`src/rtl/i2c_pkg.sv`:
```
// Definitions shared by the I2C EEPROM target and the I2C EEPROM reader.
package i2c_pkg;

    localparam logic       I2C_ACK             = 1'b0;
    localparam logic [6:0] EEPROM_ADDR_DEFAULT = 7'b1010000;

    typedef enum logic [3:0] {
        ST_IDLE,
        ST_ADDR,
        ST_ACK_ADDR,
        ST_MEM_HI,
        ST_ACK_HI,
        ST_MEM_LO,
        ST_ACK_LO,
        ST_WR_DATA,
        ST_ACK_WR,
        ST_RD_DATA,
        ST_RD_ACK,
        ST_WAIT,
        ST_IGNORE
    } i2c_state_t;

endpackage

```
`src/rtl/i2c_sync_edge.sv`:
```
// Synchronizes raw SCL/SDA pins to clk and derives bus events.
// Events are registered: a pin edge becomes an event pulse three clocks later.
module i2c_sync_edge (
    input  logic clk,
    input  logic rst_n,
    input  logic scl_in,
    input  logic sda_in,
    output logic scl_rise,
    output logic scl_fall,
    output logic start_det,
    output logic stop_det,
    output logic sda_lvl
);

    // [1:0] are the synchronizer stages, [2] is the history flop
    logic [2:0] scl_sh;
    logic [2:0] sda_sh;

    always_ff @(posedge clk or negedge rst_n) begin
        if (!rst_n) begin
            scl_sh    <= 3'b111;
            sda_sh    <= 3'b111;
            scl_rise  <= 1'b0;
            scl_fall  <= 1'b0;
            start_det <= 1'b0;
            stop_det  <= 1'b0;
            sda_lvl   <= 1'b1;
        end else begin
            scl_sh    <= {scl_sh[1:0], scl_in};
            sda_sh    <= {sda_sh[1:0], sda_in};
            scl_rise  <= scl_sh[1] & ~scl_sh[2];
            scl_fall  <= ~scl_sh[1] & scl_sh[2];
            start_det <= scl_sh[1] & scl_sh[2] & sda_sh[2] & ~sda_sh[1];
            stop_det  <= scl_sh[1] & scl_sh[2] & ~sda_sh[2] & sda_sh[1];
            sda_lvl   <= sda_sh[1];
        end
    end

endmodule

```
`src/rtl/i2c_eeprom_slave.sv`:
```
// I2C target emulating a 24xx EEPROM with a 16-bit memory address in front of
// an external synchronous single-port RAM.
//
//   state       | meaning
//   ------------+------------------------------------------------------------
//   IDLE        | bus free, waiting for START
//   ADDR        | receiving device address + R/W
//   ACK_ADDR    | driving ACK for a matched address
//   MEM_HI/LO   | receiving memory address high / low byte
//   ACK_HI/LO   | driving ACK for a memory address byte
//   WR_DATA     | receiving a write data byte
//   ACK_WR      | driving ACK for a write data byte (RAM write issued)
//   RD_DATA     | shifting a read byte out, MSB first
//   RD_ACK      | sampling master ACK/NACK after a read byte
//   WAIT        | read ended by NACK, waiting for START/STOP
//   IGNORE      | address mismatch, waiting for START/STOP
module i2c_eeprom_slave
    import i2c_pkg::*;
#(
    parameter logic [6:0] SLAVE_ADDR = EEPROM_ADDR_DEFAULT,
    parameter int         MEM_ADDR_W = 16
) (
    input  logic                  clk,
    input  logic                  rst_n,
    input  logic                  scl_in,
    input  logic                  sda_in,
    output logic                  sda_oe,
    output logic [MEM_ADDR_W-1:0] mem_addr,
    output logic [7:0]            mem_wdata,
    output logic                  mem_we,
    output logic                  mem_re,
    input  logic [7:0]            mem_rdata,
    output logic                  busy
);

    localparam logic [MEM_ADDR_W-1:0] PTR_ONE = MEM_ADDR_W'(1);

    logic       scl_rise, scl_fall, start_det, stop_det, sda_lvl;
    i2c_state_t state;
    logic [7:0] rx_sh;
    logic [7:0] tx_sh;
    logic [7:0] addr_hi;
    logic [3:0] bit_cnt;
    logic       rw;
    logic       re_d;
    logic       byte_done;
    logic [15:0] addr_full;

    assign byte_done = (bit_cnt == 4'd8);
    assign addr_full = {addr_hi, rx_sh};

    i2c_sync_edge u_sync (
        .clk       (clk),
        .rst_n     (rst_n),
        .scl_in    (scl_in),
        .sda_in    (sda_in),
        .scl_rise  (scl_rise),
        .scl_fall  (scl_fall),
        .start_det (start_det),
        .stop_det  (stop_det),
        .sda_lvl   (sda_lvl)
    );

    // mem_addr is the pointer itself; a write bumps it the clock after mem_we
    always_ff @(posedge clk or negedge rst_n) begin
        if (!rst_n) begin
            state     <= ST_IDLE;
            sda_oe    <= 1'b0;
            mem_addr  <= '0;
            mem_wdata <= 8'h00;
            mem_we    <= 1'b0;
            mem_re    <= 1'b0;
            busy      <= 1'b0;
            rx_sh     <= 8'h00;
            tx_sh     <= 8'h00;
            addr_hi   <= 8'h00;
            bit_cnt   <= 4'd0;
            rw        <= 1'b0;
            re_d      <= 1'b0;
        end else begin
            mem_we <= 1'b0;
            mem_re <= 1'b0;
            re_d   <= mem_re;
            if (re_d)
                tx_sh <= mem_rdata;
            if (mem_we)
                mem_addr <= mem_addr + PTR_ONE;

            if (start_det) begin
                state   <= ST_ADDR;
                bit_cnt <= 4'd0;
                sda_oe  <= 1'b0;
            end else if (stop_det) begin
                state  <= ST_IDLE;
                sda_oe <= 1'b0;
                busy   <= 1'b0;
            end else begin
                case (state)
                    ST_ADDR, ST_MEM_HI, ST_MEM_LO, ST_WR_DATA: begin
                        if (scl_rise && !byte_done) begin
                            rx_sh   <= {rx_sh[6:0], sda_lvl};
                            bit_cnt <= bit_cnt + 4'd1;
                        end else if (scl_fall && byte_done) begin
                            bit_cnt <= 4'd0;
                            sda_oe  <= 1'b1;
                            case (state)
                                ST_ADDR: begin
                                    if (rx_sh[7:1] == SLAVE_ADDR) begin
                                        busy   <= 1'b1;
                                        rw     <= rx_sh[0];
                                        mem_re <= rx_sh[0];
                                        state  <= ST_ACK_ADDR;
                                    end else begin
                                        sda_oe <= 1'b0;
                                        busy   <= 1'b0;
                                        state  <= ST_IGNORE;
                                    end
                                end
                                ST_MEM_HI: begin
                                    addr_hi <= rx_sh;
                                    state   <= ST_ACK_HI;
                                end
                                ST_MEM_LO: begin
                                    mem_addr <= addr_full[MEM_ADDR_W-1:0];
                                    state    <= ST_ACK_LO;
                                end
                                default: begin
                                    mem_we    <= 1'b1;
                                    mem_wdata <= rx_sh;
                                    state     <= ST_ACK_WR;
                                end
                            endcase
                        end
                    end
                    ST_ACK_ADDR: begin
                        if (scl_fall) begin
                            if (rw) begin
                                sda_oe <= ~tx_sh[7];
                                state  <= ST_RD_DATA;
                            end else begin
                                sda_oe <= 1'b0;
                                state  <= ST_MEM_HI;
                            end
                        end
                    end
                    ST_ACK_HI: begin
                        if (scl_fall) begin
                            sda_oe <= 1'b0;
                            state  <= ST_MEM_LO;
                        end
                    end
                    ST_ACK_LO, ST_ACK_WR: begin
                        if (scl_fall) begin
                            sda_oe <= 1'b0;
                            state  <= ST_WR_DATA;
                        end
                    end
                    ST_RD_DATA: begin
                        if (scl_rise) begin
                            bit_cnt <= bit_cnt + 4'd1;
                        end else if (scl_fall) begin
                            if (byte_done) begin
                                sda_oe <= 1'b0;
                                state  <= ST_RD_ACK;
                            end else if (bit_cnt != 4'd0) begin
                                sda_oe <= ~tx_sh[6];
                                tx_sh  <= {tx_sh[6:0], 1'b0};
                            end else begin
                                sda_oe <= ~tx_sh[7];
                            end
                        end
                    end
                    ST_RD_ACK: begin
                        if (scl_rise) begin
                            mem_addr <= mem_addr + PTR_ONE;
                            bit_cnt  <= 4'd0;
                            if (sda_lvl == I2C_ACK) begin
                                mem_re <= 1'b1;
                                state  <= ST_RD_DATA;
                            end else begin
                                state <= ST_WAIT;
                            end
                        end
                    end
                    default: ;
                endcase
            end
        end
    end

endmodule
```
`config.mk`:
```
export PLATFORM = ihp-sg13g2
export DESIGN_NAME = i2c_eeprom_slave
export DESIGN_NICKNAME = d
export VERILOG_FILES = /design/src/rtl/i2c_pkg.sv /design/src/rtl/i2c_sync_edge.sv /design/src/rtl/i2c_eeprom_slave.sv
export SDC_FILE = /design/constraint.sdc
export NUM_CORES = 1
export LEC_CHECK = 0
export BUFFER_PORTS_ARGS = -buffer_cell sg13g2_buf_2
export CORE_ASPECT_RATIO = 0.5
export CORE_MARGIN = 25
export CORE_UTILIZATION = 35
export CTS_CLUSTER_SIZE = 5
export DETAILED_ROUTE_END_ITERATION = 10
export PLACE_DENSITY = 0.54
export SETUP_SLACK_MARGIN = 0.2
export SLEW_MARGIN = 20
export SYNTH_ARGS = -nofsm -noshare
export SYNTH_HDL_FRONTEND = slang
export SYNTH_HIERARCHICAL = 1
export SYNTH_SLANG_ARGS = --single-unit
```
`constraint.sdc`:
```
create_clock -name clk -period 1.7 [get_ports clk]
set_input_delay 0.17 -clock clk [delete_from_list [all_inputs] [get_ports clk]]
set_output_delay 0.17 -clock clk [all_outputs]
set_load 0.01 [all_outputs]
```
### Word-level counts from Yosys, hierarchy flattened

Cells that the tools add are included.

| storage, ports and cells | value |
|---|---|
| register bits | 73 |
| bits of input ports | 12 |
| output and inout port bits | 28 |

| cells by class | value |
|---|---|
| $add $sub $neg | 2 |
| equal/unequal tests | 27 |
| mux-type cells | 73 |
| bitwise gates (word level) | 17 |
| reductions and logical operators | 22 |

Operators by type and width:

| operator | number |
|---|---|
| 16-bit two-way mux | 7 |
| 4-bit two-way mux | 19 |
| 8-bit two-way mux | 8 |
| 1-bit two-way mux | 32 |
| 16-bit one-hot mux with 2 select lines | 1 |
| 4-bit by 1-bit != test with 1-bit output, second input constant | 6 |
| 4-bit one-hot mux with 3 select lines | 2 |
| 4-bit one-hot mux with 6 select lines | 1 |
| 16-bit by 1-bit adder with 16-bit output, second input constant | 1 |
| 4-bit by 3-bit equality test with 1-bit output, second input constant | 4 |
| 4-bit equality test, second input constant | 4 |
| 7-bit AND reduction | 2 |
| 4-bit by 2-bit != test with 1-bit output, second input constant | 3 |
| 6-bit AND reduction | 2 |
| 1-bit NOT | 10 |
| 10-bit AND reduction | 1 |
| 5-bit AND reduction | 2 |
| 4-bit by 2-bit equality test with 1-bit output, second input constant | 2 |
| 4-bit nonzero test | 2 |
| 8-bit nonzero test | 1 |
| 1-bit bitwise AND | 7 |
| 7-bit equality test, second input constant | 1 |
| 3-bit by 1-bit != test with 1-bit output, second input constant | 2 |
| 2-bit nonzero test | 3 |
| other kinds (15) | 18 |

### Logic depth before layout (Yosys ltp)

Gate-level depths: netlist (run 1).

| logic depth | value |
|---|---|
| depth in word-level cells | 8 |
| depth in mapped cells | 9 |

### Cells and area by module

Netlist (run 1), hierarchy kept.

Modules (own cells, without submodules):

| module | times used | cells each | area each (um^2) | seq. area each (um^2) |
|---|---|---|---|---|
| i2c_eeprom_slave | 1 | 444 | 6885.2 | 3037.3 |
| i2c_sync_edge | 1 | 18 | 578.8 | 489.9 |

### Least setup slack after synthesis (run 1)

OpenSTA, ideal clock, no wires.

| path | value |
|---|---|
| path kind | flip-flop to flip-flop |
| start point | register mem_addr[4] |
| end point | register mem_addr[15] |
| arrival | 1.242 ns |
| required time | 1.578 ns |
| slack | 0.336 ns |
| cell stages (with the launch flop) | 10 |
| path buffers | 3 |
| cell sequence | dfrbpq_1 -> buf_2 -> nand4_1 -> buf_1 -> or2_1 -> buf_1 -> nor4_1 -> nand2b_1 -> nand3b_1 -> mux2_1 |

| between the ends | value |
|---|---|
| cells in the longest elaborated chain, start to end | 8 |

RTL lines:

| what | RTL line | RTL |
|---|---|---|
| start, declared | i2c_eeprom_slave.sv:28 | `output logic [MEM_ADDR_W-1:0] mem_addr,` |
| start signal, assigned | i2c_eeprom_slave.sv:87 | `mem_addr <= mem_addr + PTR_ONE;` |
| start signal, assigned | i2c_eeprom_slave.sv:124 | `mem_addr <= addr_full[MEM_ADDR_W-1:0];` |
| start signal, assigned | i2c_eeprom_slave.sv:175 | `mem_addr <= mem_addr + PTR_ONE;` |
| 16-bit by 1-bit adder with 16-bit output (*) | i2c_eeprom_slave.sv:87, i2c_eeprom_slave.sv:175 |  |
| 16-bit two-way mux | i2c_eeprom_slave.sv:86 | `if (mem_we)` |
| 16-bit two-way mux | i2c_eeprom_slave.sv:106 | `case (state)` |
| 16-bit two-way mux | i2c_eeprom_slave.sv:103 | `end else if (scl_fall && byte_done) begin` |
| 16-bit two-way mux | i2c_eeprom_slave.sv:100 | `if (scl_rise && !byte_done) begin` |
| 16-bit one-hot mux with 2 select lines | i2c_eeprom_slave.sv:98 | `case (state)` |
| 16-bit two-way mux | i2c_eeprom_slave.sv:93 | `end else if (stop_det) begin` |
| 16-bit two-way mux (*) | i2c_eeprom_slave.sv:89 | `if (start_det) begin` |

Every way passes the cells marked *; elsewhere a longest branch is shown, timed or not.
A chain may end at the register's enable or synchronous reset.

### Final worst setup path (run 1)

| path | value |
|---|---|
| start point | register state[0] |
| end point | register tx_sh[5] |

| between the ends | value |
|---|---|
| cells in the longest elaborated chain, start to end | 4 |

RTL lines:

| what | RTL line | RTL |
|---|---|---|
| start, declared | i2c_eeprom_slave.sv:39 | `i2c_state_t state;` |
| start signal, assigned | i2c_eeprom_slave.sv:67 | `state <= ST_IDLE;` |
| start signal, assigned | i2c_eeprom_slave.sv:90 | `state <= ST_ADDR;` |
| start signal, assigned | i2c_eeprom_slave.sv:94 | `state <= ST_IDLE;` |
| 4-bit equality test | i2c_eeprom_slave.sv:98 |  |
| 8-bit two-way mux | i2c_eeprom_slave.sv:98 |  |
| 8-bit two-way mux | i2c_eeprom_slave.sv:93 |  |
| 8-bit two-way mux | i2c_eeprom_slave.sv:89 |  |
| end signal, assigned | i2c_eeprom_slave.sv:85 | `tx_sh <= mem_rdata;` |
| end signal, assigned | i2c_eeprom_slave.sv:167 | `tx_sh <= {tx_sh[6:0], 1'b0};` |
| end, declared | i2c_eeprom_slave.sv:41 | `logic [7:0] tx_sh;` |

Every way passes these cells.

==> key figures, run 1 <==
STA
  • Peak Freq: 0.723 GHz
  • Slack of the critical path: 0.318 ns
  • Post-route clock period utilization: 81.3%
  • Number of setup violations in the final report: 0
  • Final period demand of the worst path: 1.38 ns
  • Number of max-slew violations in the final report: 0
  • Slew @ Worst Pin: 0.286 ns
  • Total negative slack for setup checks: 0 ns
  • Worst slew margin relative to its limit: 88.6%
  • Hold violation count in the final report: 0
  • RSZ-0062 raised after global routing: yes
  • Final setup skew: 0.00775 ns
  • Number of max-fanout violations in the final report: 1

Worst setup path
  • Setup crit end kind: flip-flop
  • Cells along the critical path: buf_2 > buf_1 > nand4_1 > nor4_2 > buf_1 > nand2_1 > o21ai_1
  • Type of the worst setup path: reg2reg
  • Most common cell on crit path: sg13g2_buf_1
  • Cell family with most CP delay: buffers and inverters
  • Launching element type of the critical path: flip-flop
  • Launch instance of the worst register-to-register path: state[0]
  • Crit-path slowest cell: sg13g2_dfrbpq_1
  • Delay of the slowest cell on the worst path: 0.25 ns
  • Number of cell instances on the worst register-to-register path: 7
  • Worst Path Buf+Inv: 3
  • Worst setup path start: state[0]
  • Worst-case register-to-register setup slack: 0.32 ns
  • Peak fanout along the critical path: 8
  • Required time of the critical path: 1.86 ns
  • Worst reg2reg endpoint: tx_sh[5]
  • Data arrival time of the critical path: 1.54 ns

Place
  • Count of buffers from port buffering: 39
  • Worst slack at placement: 0.130 ns
  • Final weighted congestion in routability-driven placement: 0.472
  • Cell area reported after detailed placement: 0.00785 mm^2
  • Half-perimeter wire length after placement: 11.4 mm

Floorplan
  • Effective utilization at floorplan: 36.9%
  • Chip height: 153 um
  • Tapcell count: 0
  • Floorplan core area: 0.0202 mm^2
  • Num rows: 26
  • I/O pin count: 40
  • Die Wd: 257 um
  • Die area: 0.0393 mm^2

Clock tree
  • CTS tree: built
  • H-tree depth: 4
  • Sinks on the clock net: 72
  • Clock Pin Slew Worst Setup and Hold Paths: 0.03 ns
  • Buffer type at the clock tree root: sg13g2_buf_8
  • Maximum number of buffers from clock root to sink: 2
  • Num CTS Buffers: 17
  • Skew-Pair Late Insertion Delay: 0.30 ns

Synth
  • Register area share after synthesis: 47.3%
  • Parity-gate share of the synthesized area counting xor and xnor cells: 3.50%
  • Average cell area after synthesis: 16.2 um^2
  • Area share of the largest cell type after synthesis: 47.3%
  • Largest family of logic cells by synthesized area: simple AND/OR/NAND/NOR gates
  • Post-synthesis share of cell area spent on and, or, nand and nor gates: 21.8%
  • Synth cell types: 33
  • FF+latch count, synth: 72
  • Leading cell types by total area after synthesis: sg13g2_dfrbpq_1, sg13g2_mux2_1, sg13g2_o21ai_1
  • Number of standard cells after synthesis: 462
  • Mux share of post-synthesis cell area: 6.56%
  • Count of synthesis-stage warnings from yosys: 4
  • Post-synth design cell area: 0.00746 mm^2
  • Post-synth net total: 474
  • Largest area contributor in the synthesized netlist: sg13g2_dfrbpq_1
  • Fraction of the mapped netlist area in compound gates: 14.0%

Power and ir drop
  • Peak supply drop: 7.02 mV
  • Total power draw: 0.00599 W
  • Power density of the placed cells: 679 mW/mm^2
  • Leakage power of the design: 763 nW

Hold path
  • Capture endpoint of the worst hold path: tx_sh[0]
  • Startpoint of the worst hold path: mem_rdata[0]
  • Hold crit path type: in2reg
  • Hold path cells: 3

Run status
  • Violated checks: fanout limit
  • Run status: finished, violations left

Global routing
  • Maximum number of pins on one net before global-route repair: 17
  • All-layer global routing usage: 5.14%
  • GRT overflow: 0
  • Antenna violations before repair: 0
  • Global-route wire length before repair: 23.4 mm
  • Number of global-route vias before repair: 3540

Cells and area
  • Most used cells in the layout excluding fill and tap cells: sg13g2_dfrbpq_1, sg13g2_buf_1, sg13g2_buf_2, sg13g2_o21ai_1, sg13g2_nand2_1
  • Most frequent standard cell in the layout excluding fill and tap cells: sg13g2_dfrbpq_1
  • Layout cell share with drive strength beyond 1: 14.5%
  • N_diodes: 0
  • Relative area change from synthesis to final layout: 18.3%
  • Final cell area excluding filler cells: 0.00883 mm^2
  • Number of nets in the final layout: 563

Drt
  • First-pass DRT Iterations: 4
  • Routed length per placed instance: 26.8 um
  • DRT antenna net count: 0
  • Via count: 3463
  • Via-to-Cell Ratio: 6.22
  • Violation count after the first detailed-route iteration: 164
  • DRT Wirelength: 15.0 mm
  • Number of design rule violations left after detail routing: 0

Flow run
  • Maxcap violations: 0
## cell type report
cell class                 count  area, um^2
sequential                    72        3530
timing repair buffer         113         940
clock buffer                  17         749
multi-input combinational    330        3470
inverter                      17        98.0
clock inverter                 8        43.5
fill                        1232       11400
## cells by family (layout without fill, tap and decap cells)
kind of cell,Yosys count,in the layout
multiplexers,27,27
buffers and inverters,60,155
AO/OA/AOI/OAI,105,105
XOR/XNOR,18,18
flip-flops,72,72
AND/OR/NAND/NOR,180,180
## synthesized netlist by cell type
master	instances
sg13g2_nor3_1	11
sg13g2_a221oi_1	9
sg13g2_o21ai_1	47
sg13g2_a21oi_1	31
sg13g2_mux2_1	27
sg13g2_buf_8	2
sg13g2_nor4_2	3
sg13g2_and2_1	6
sg13g2_inv_4	1
sg13g2_xor2_1	5
sg13g2_nand2_2	1
sg13g2_a22oi_1	13
sg13g2_nor4_1	6
sg13g2_nor3_2	3
sg13g2_and3_1	3
sg13g2_xnor2_1	13
sg13g2_or2_1	10
sg13g2_nor2b_1	16
sg13g2_buf_2	10
sg13g2_dfrbpq_1	72
sg13g2_nand3_1	17
sg13g2_a21o_1	5
sg13g2_nand4_1	13
sg13g2_and4_1	1
sg13g2_buf_1	28
sg13g2_inv_1	16
sg13g2_nor2_1	34
sg13g2_buf_16	1
sg13g2_nand2b_1	14
sg13g2_nand3b_1	3
sg13g2_nand2_1	38
sg13g2_or3_1	1
sg13g2_buf_4	2
## how the worst max path moves through the flow
stage	to	depth (start not counted)	slack [ns]
final	tx_sh[5]	7	0.32
after global routing	tx_sh[5]	7	0.18
after CTS	mem_addr[14]	6	0.24
after detailed placement	mem_addr[14]	6	0.13
after global placement	mem_addr[14]	7	0.11
after floorplan	mem_addr[15]	9	0.34
## tightest hold or removal path, cell delays in order
cell and delay (ns):
sg13g2_buf_2 0.06, sg13g2_a21oi_1 0.07, sg13g2_nor2_1 0.03
## report_power, final
| group | switching, W | internal [W] | total, W |
|---|---|---|---|
| Clock | 0.000596 | 0.00142 | 0.00202 |
| Combinational | 0.000733 | 0.000490 | 0.00122 |
| Sequential | 0.000150 | 0.00260 | 0.00275 |
## stage by stage
stage                     hold slack (ns)  std cells  utilization (%)
after global routing               0.0514        557             43.6
after detailed placement            0.184        517             38.8
after global placement              0.184        517             38.8
after CTS                          0.0407        546             43.1
after floorplan                     0.184        462                -
final                              0.0624        557             43.6
## repair_timing
item | in CTS | in global routing
endpoints found under the setup margin | 3 | 32
pin swaps | 1 | 8
setup buffers | 2 | 11
endpoints found under the hold margin | 2 | 0
resized for setup | 2 | 5
cloned | 0 | 0
hold buffers | 2 | 0
## layer usage
layer	vias to the layer above	wire, um	global-route usage, %
Metal1	1843	-	-
Metal2	1578	7600	11.9
Metal3	40	7180	8.94
Metal4	2	168	0
Metal5	-	1	0
## sequential cells by signal, indices dropped and copies added (netlist names), 2 cells and up
name and count:
mem_addr 16, addr_hi 8, mem_wdata 8, rx_sh 8, tx_sh 8, bit_cnt 4
state 4, u_sync/scl_sh 3, u_sync/sda_sh 2
Note: power is estimated with default switching activity, not from simulation.
==> run 2: changes to the inputs <==
ABC_AREA = 1   (was unset)
PLACE_DENSITY = 0.55   (was 0.54)
clock period = 1.3 ns   (was 1.7 ns; I/O delays follow)
==> run 2 against run 1 <==
Against the previous run: the run ends with fanout limit, setup timing unresolved; clock skew is 0.00076 ns lower; clock-buffer cell count is 6 higher; die area is 3.6% lower; critical path depth is 7 higher; sequential power is 32% higher; clock power is 36% higher; via count is 16% higher; largest power group unchanged.
==> key figures, run 2 <==
Run status
  • Run status: finished, violations left
  • Violated checks: fanout limit, setup timing

Worst setup path
  • Launching element type of the critical path: flip-flop
  • Delay of the slowest cell on the worst path: 0.20 ns (-0.05 ns)
  • Cells along the critical path: inv_4 > nor3_2 > nand4_1 > nor3_2 > buf_2 > nand3_1 > nor2_2 > nand2_2 > xnor2_1 > a21oi_2 > nand2b_1 > nand3_1 > nand2_1 > nand2_1
  • Worst reg2reg endpoint: mem_addr[13]
  • Type of the worst setup path: reg2reg
  • Worst-case register-to-register setup slack: -0.23 ns (-0.54 ns)
  • Launch instance of the worst register-to-register path: mem_addr[2]
  • Data arrival time of the critical path: 1.71 ns (+0.17 ns)
  • Crit-path slowest cell: sg13g2_dfrbpq_2
  • Peak fanout along the critical path: 2 (-6)
  • Number of cell instances on the worst register-to-register path: 14 (+7)
  • Setup crit end kind: flip-flop
  • Required time of the critical path: 1.48 ns (-0.38 ns)

Clock tree
  • Buffer type at the clock tree root: sg13g2_buf_8
  • Skew-Pair Late Insertion Delay: 0.29 ns (about the same)
  • Num CTS Buffers: 17 (unchanged)
  • H-tree depth: 4 (unchanged)
  • Clock Pin Slew Worst Setup and Hold Paths: 0.03 ns (about the same)
  • CTS tree: built
  • Maximum number of buffers from clock root to sink: 2 (unchanged)
  • Sinks on the clock net: 72 (unchanged)

Drt
  • Routed length per placed instance: 24.1 um (-10%)
  • Violation count after the first detailed-route iteration: 237 (+45%)
  • Metal4 routed WL: 311 um (+85%)
  • Via count: 4021 (+16%)
  • Metal3 WL post-DR: 8.06 mm (+12%)
  • DRT antenna net count: 0 (unchanged)
  • First-pass DRT Iterations: 4 (unchanged)
  • Via-to-Cell Ratio: 5.54 (-11%)
  • DRT Metal2 WL: 9.15 mm (+20%)
  • Number of design rule violations left after detail routing: 0 (unchanged)
  • DRT Wirelength: 17.5 mm (+17%)

STA
  • Worst slew margin relative to its limit: 90.2% (+1.6 points)
  • Number of max-slew violations in the final report: 0 (unchanged)
  • Post-route clock period utilization: 117% (+36 points)
  • Number of max-fanout violations in the final report: 1 (unchanged)
  • Number of setup violations in the final report: 11 (+11)
  • Slew @ Worst Pin: 0.247 ns (-0.0395 ns)
  • Final period demand of the worst path: 1.53 ns (+0.145 ns)
  • Total negative slack for setup checks: -1.42 ns (-1.42 ns)
  • Peak Freq: 0.655 GHz (-9.5%)
  • RSZ-0062 raised after global routing: yes
  • Hold violation count in the final report: 0 (unchanged)
  • Slack of the critical path: -0.227 ns (-0.545 ns)
  • Final setup skew: 0.00699 ns (-0.000763 ns)

Floorplan
  • Floorplan core area: 0.0197 mm^2 (-2.6%)
  • Num rows: 26 (unchanged)
  • Effective utilization at floorplan: 36.0% (-0.87 points)
  • Die area: 0.0379 mm^2 (-3.6%)
  • Chip height: 151 um (-1.7%)
  • I/O pin count: 40 (unchanged)
  • Tapcell count: 0 (unchanged)
  • Die Wd: 251 um (-2.0%)

Cells and area
  • Most used cells in the layout excluding fill and tap cells: sg13g2_buf_1, sg13g2_o21ai_1, sg13g2_buf_2, sg13g2_dfrbpq_1, sg13g2_inv_1
  • Max FFs per register: 16 (unchanged)
  • Register ranked first by flip-flop count: mem_addr
  • N_diodes: 0 (unchanged)
  • Number of nets in the final layout: 726 (+29%)
  • Most frequent standard cell in the layout excluding fill and tap cells: sg13g2_buf_1
  • Layout cell share with drive strength beyond 1: 33.6% (+19 points)
  • Fin util: 53.6% (+9.9 points)
  • Relative area change from synthesis to final layout: 48.7%
  • Post-route insts no fill: 726 (+30%)

Place
  • Final weighted congestion in routability-driven placement: 0.463 (-1.8%)
  • Total instance count after detailed placement: 615 (+19%)
  • Half-perimeter wire length after placement: 12.1 mm (+6.5%)
  • Count of buffers from port buffering: 39 (unchanged)

Synth
  • Register area share after synthesis: 49.7% (+2.4 points)
  • Number of standard cells after synthesis: 500 (+8.2%)
  • Largest area contributor in the synthesized netlist: sg13g2_dfrbpq_1
  • Post-synth net total: 512 (+8.0%)
  • Synth cell types: 31 (-6.1%)
  • Post-synth design cell area: 0.00710 mm^2 (-4.9%)
  • Average cell area after synthesis: 14.2 um^2 (-12%)
  • Most frequent cell after synthesis: sg13g2_nand2_1
  • Area share of the largest cell type after synthesis: 49.7% (+2.4 points)
  • Leading post-synthesis cells by instance count: sg13g2_nand2_1, sg13g2_inv_1, sg13g2_o21ai_1
  • Count of synthesis-stage warnings from yosys: 4 (unchanged)
  • FF+latch count, synth: 72 (unchanged)
  • Main flop type after synthesis: sg13g2_dfrbpq_1
  • Leading cell types by total area after synthesis: sg13g2_dfrbpq_1, sg13g2_o21ai_1, sg13g2_nand2_1

Global routing
  • Maximum number of pins on one net before global-route repair: 17 (unchanged)
  • GRT overflow: 0 (unchanged)
  • Global-route wire length before repair: 26.7 mm (+14%)
  • Antenna violations before repair: 0 (unchanged)
  • All-layer global routing usage: 6.15% (+1.0 points)
  • Number of global-route vias before repair: 4174 (+18%)

Flow run
  • Maxcap violations: 0 (unchanged)

Power and ir drop
  • Leakage power of the design: 655 nW (-14%)
  • Power density of the placed cells: 848 mW/mm^2 (+25%)
  • Peak supply drop: 15.0 mV (+110%)

Hold path
  • Hold crit path type: in2async
[run 2: through the flow]
| step | instance area [um^2] | hold WS [ns] | power [W] | setup slack (ns) |
|---|---|---|---|---|
| after detailed placement | 8160 | 0.184 | 0.00524 | -0.178 |
| after global routing | 10600 | 0.0519 | 0.00938 | -0.371 |
| after CTS | 10000 | 0.0490 | 0.00860 | -0.150 |
| after floorplan | 7260 | 0.181 | 0.00466 | -0.284 |
| final | 10600 | 0.0686 | 0.00896 | -0.227 |
| after global placement | 8160 | 0.184 | 0.00525 | -0.0998 |
[run 2: cell type report]
cell class	instances	area (um^2)
fillers	1103	9160
flip-flops and latches	72	3540
multi-input cells	334	3370
repair buffers	210	2300
clock buffers	23	793
inverters	79	510
clock inverters	8	43.5
[run 2: timing repair]
item | CTS | global route
resized for setup | 93 | 61
setup buffers | 57 | 20
pin swaps | 32 | 34
hold buffers | 3 | 0
endpoints found under the hold margin | 3 | 0
setup endpoints to repair | 61 | 61
[run 2: power breakdown]
part           internal [W]  switching (W)
clock network       0.00191       0.000825
logic               0.00118        0.00142
registers           0.00348       0.000142
[run 2: worst max-delay path by stage]
stage / slack [ns] / from / cells after the start / endpoint
floorplan: -0.28 / mem_addr[0] / 13 / mem_addr[15]
global placement: -0.1 / mem_addr[0] / 13 / mem_addr[15]
detailed placement: -0.18 / mem_addr[3] / 13 / mem_addr[15]
CTS: -0.15 / mem_addr[2] / 12 / mem_addr[15]
global route: -0.37 / mem_addr[2] / 13 / mem_addr[15]
finish: -0.23 / mem_addr[2] / 14 / mem_addr[13]
[run 2: logic make-up after synthesis]
family,count (synthesis),share of synthesized area [%]
mux,2,0.511
buf+inv,94,8.20
simple gates,195,22.6
xor+xnor,11,2.25
compound gates,126,16.8
flops,72,49.7
[run 2: critical path, delay by kind of cell, from the launching register on]
family / cells / cell delay [ns]
flops: 1 / 0.20
simple gates: 10 / 0.87
xor+xnor: 1 / 0.12
compound gates: 1 / 0.08
buf+inv: 2 / 0.13
[run 2: routing by layer]
| layer | up-vias | part of all wire [%] | global-route usage, % |
|---|---|---|---|
| Metal4 | 0 | 1.8 | 0 |
| Metal3 | 57 | 46 | 10.8 |
| Metal5 | - | 0 | 0 |
| Metal1 | 2134 | - | - |
| Metal2 | 1830 | 52 | 14.2 |
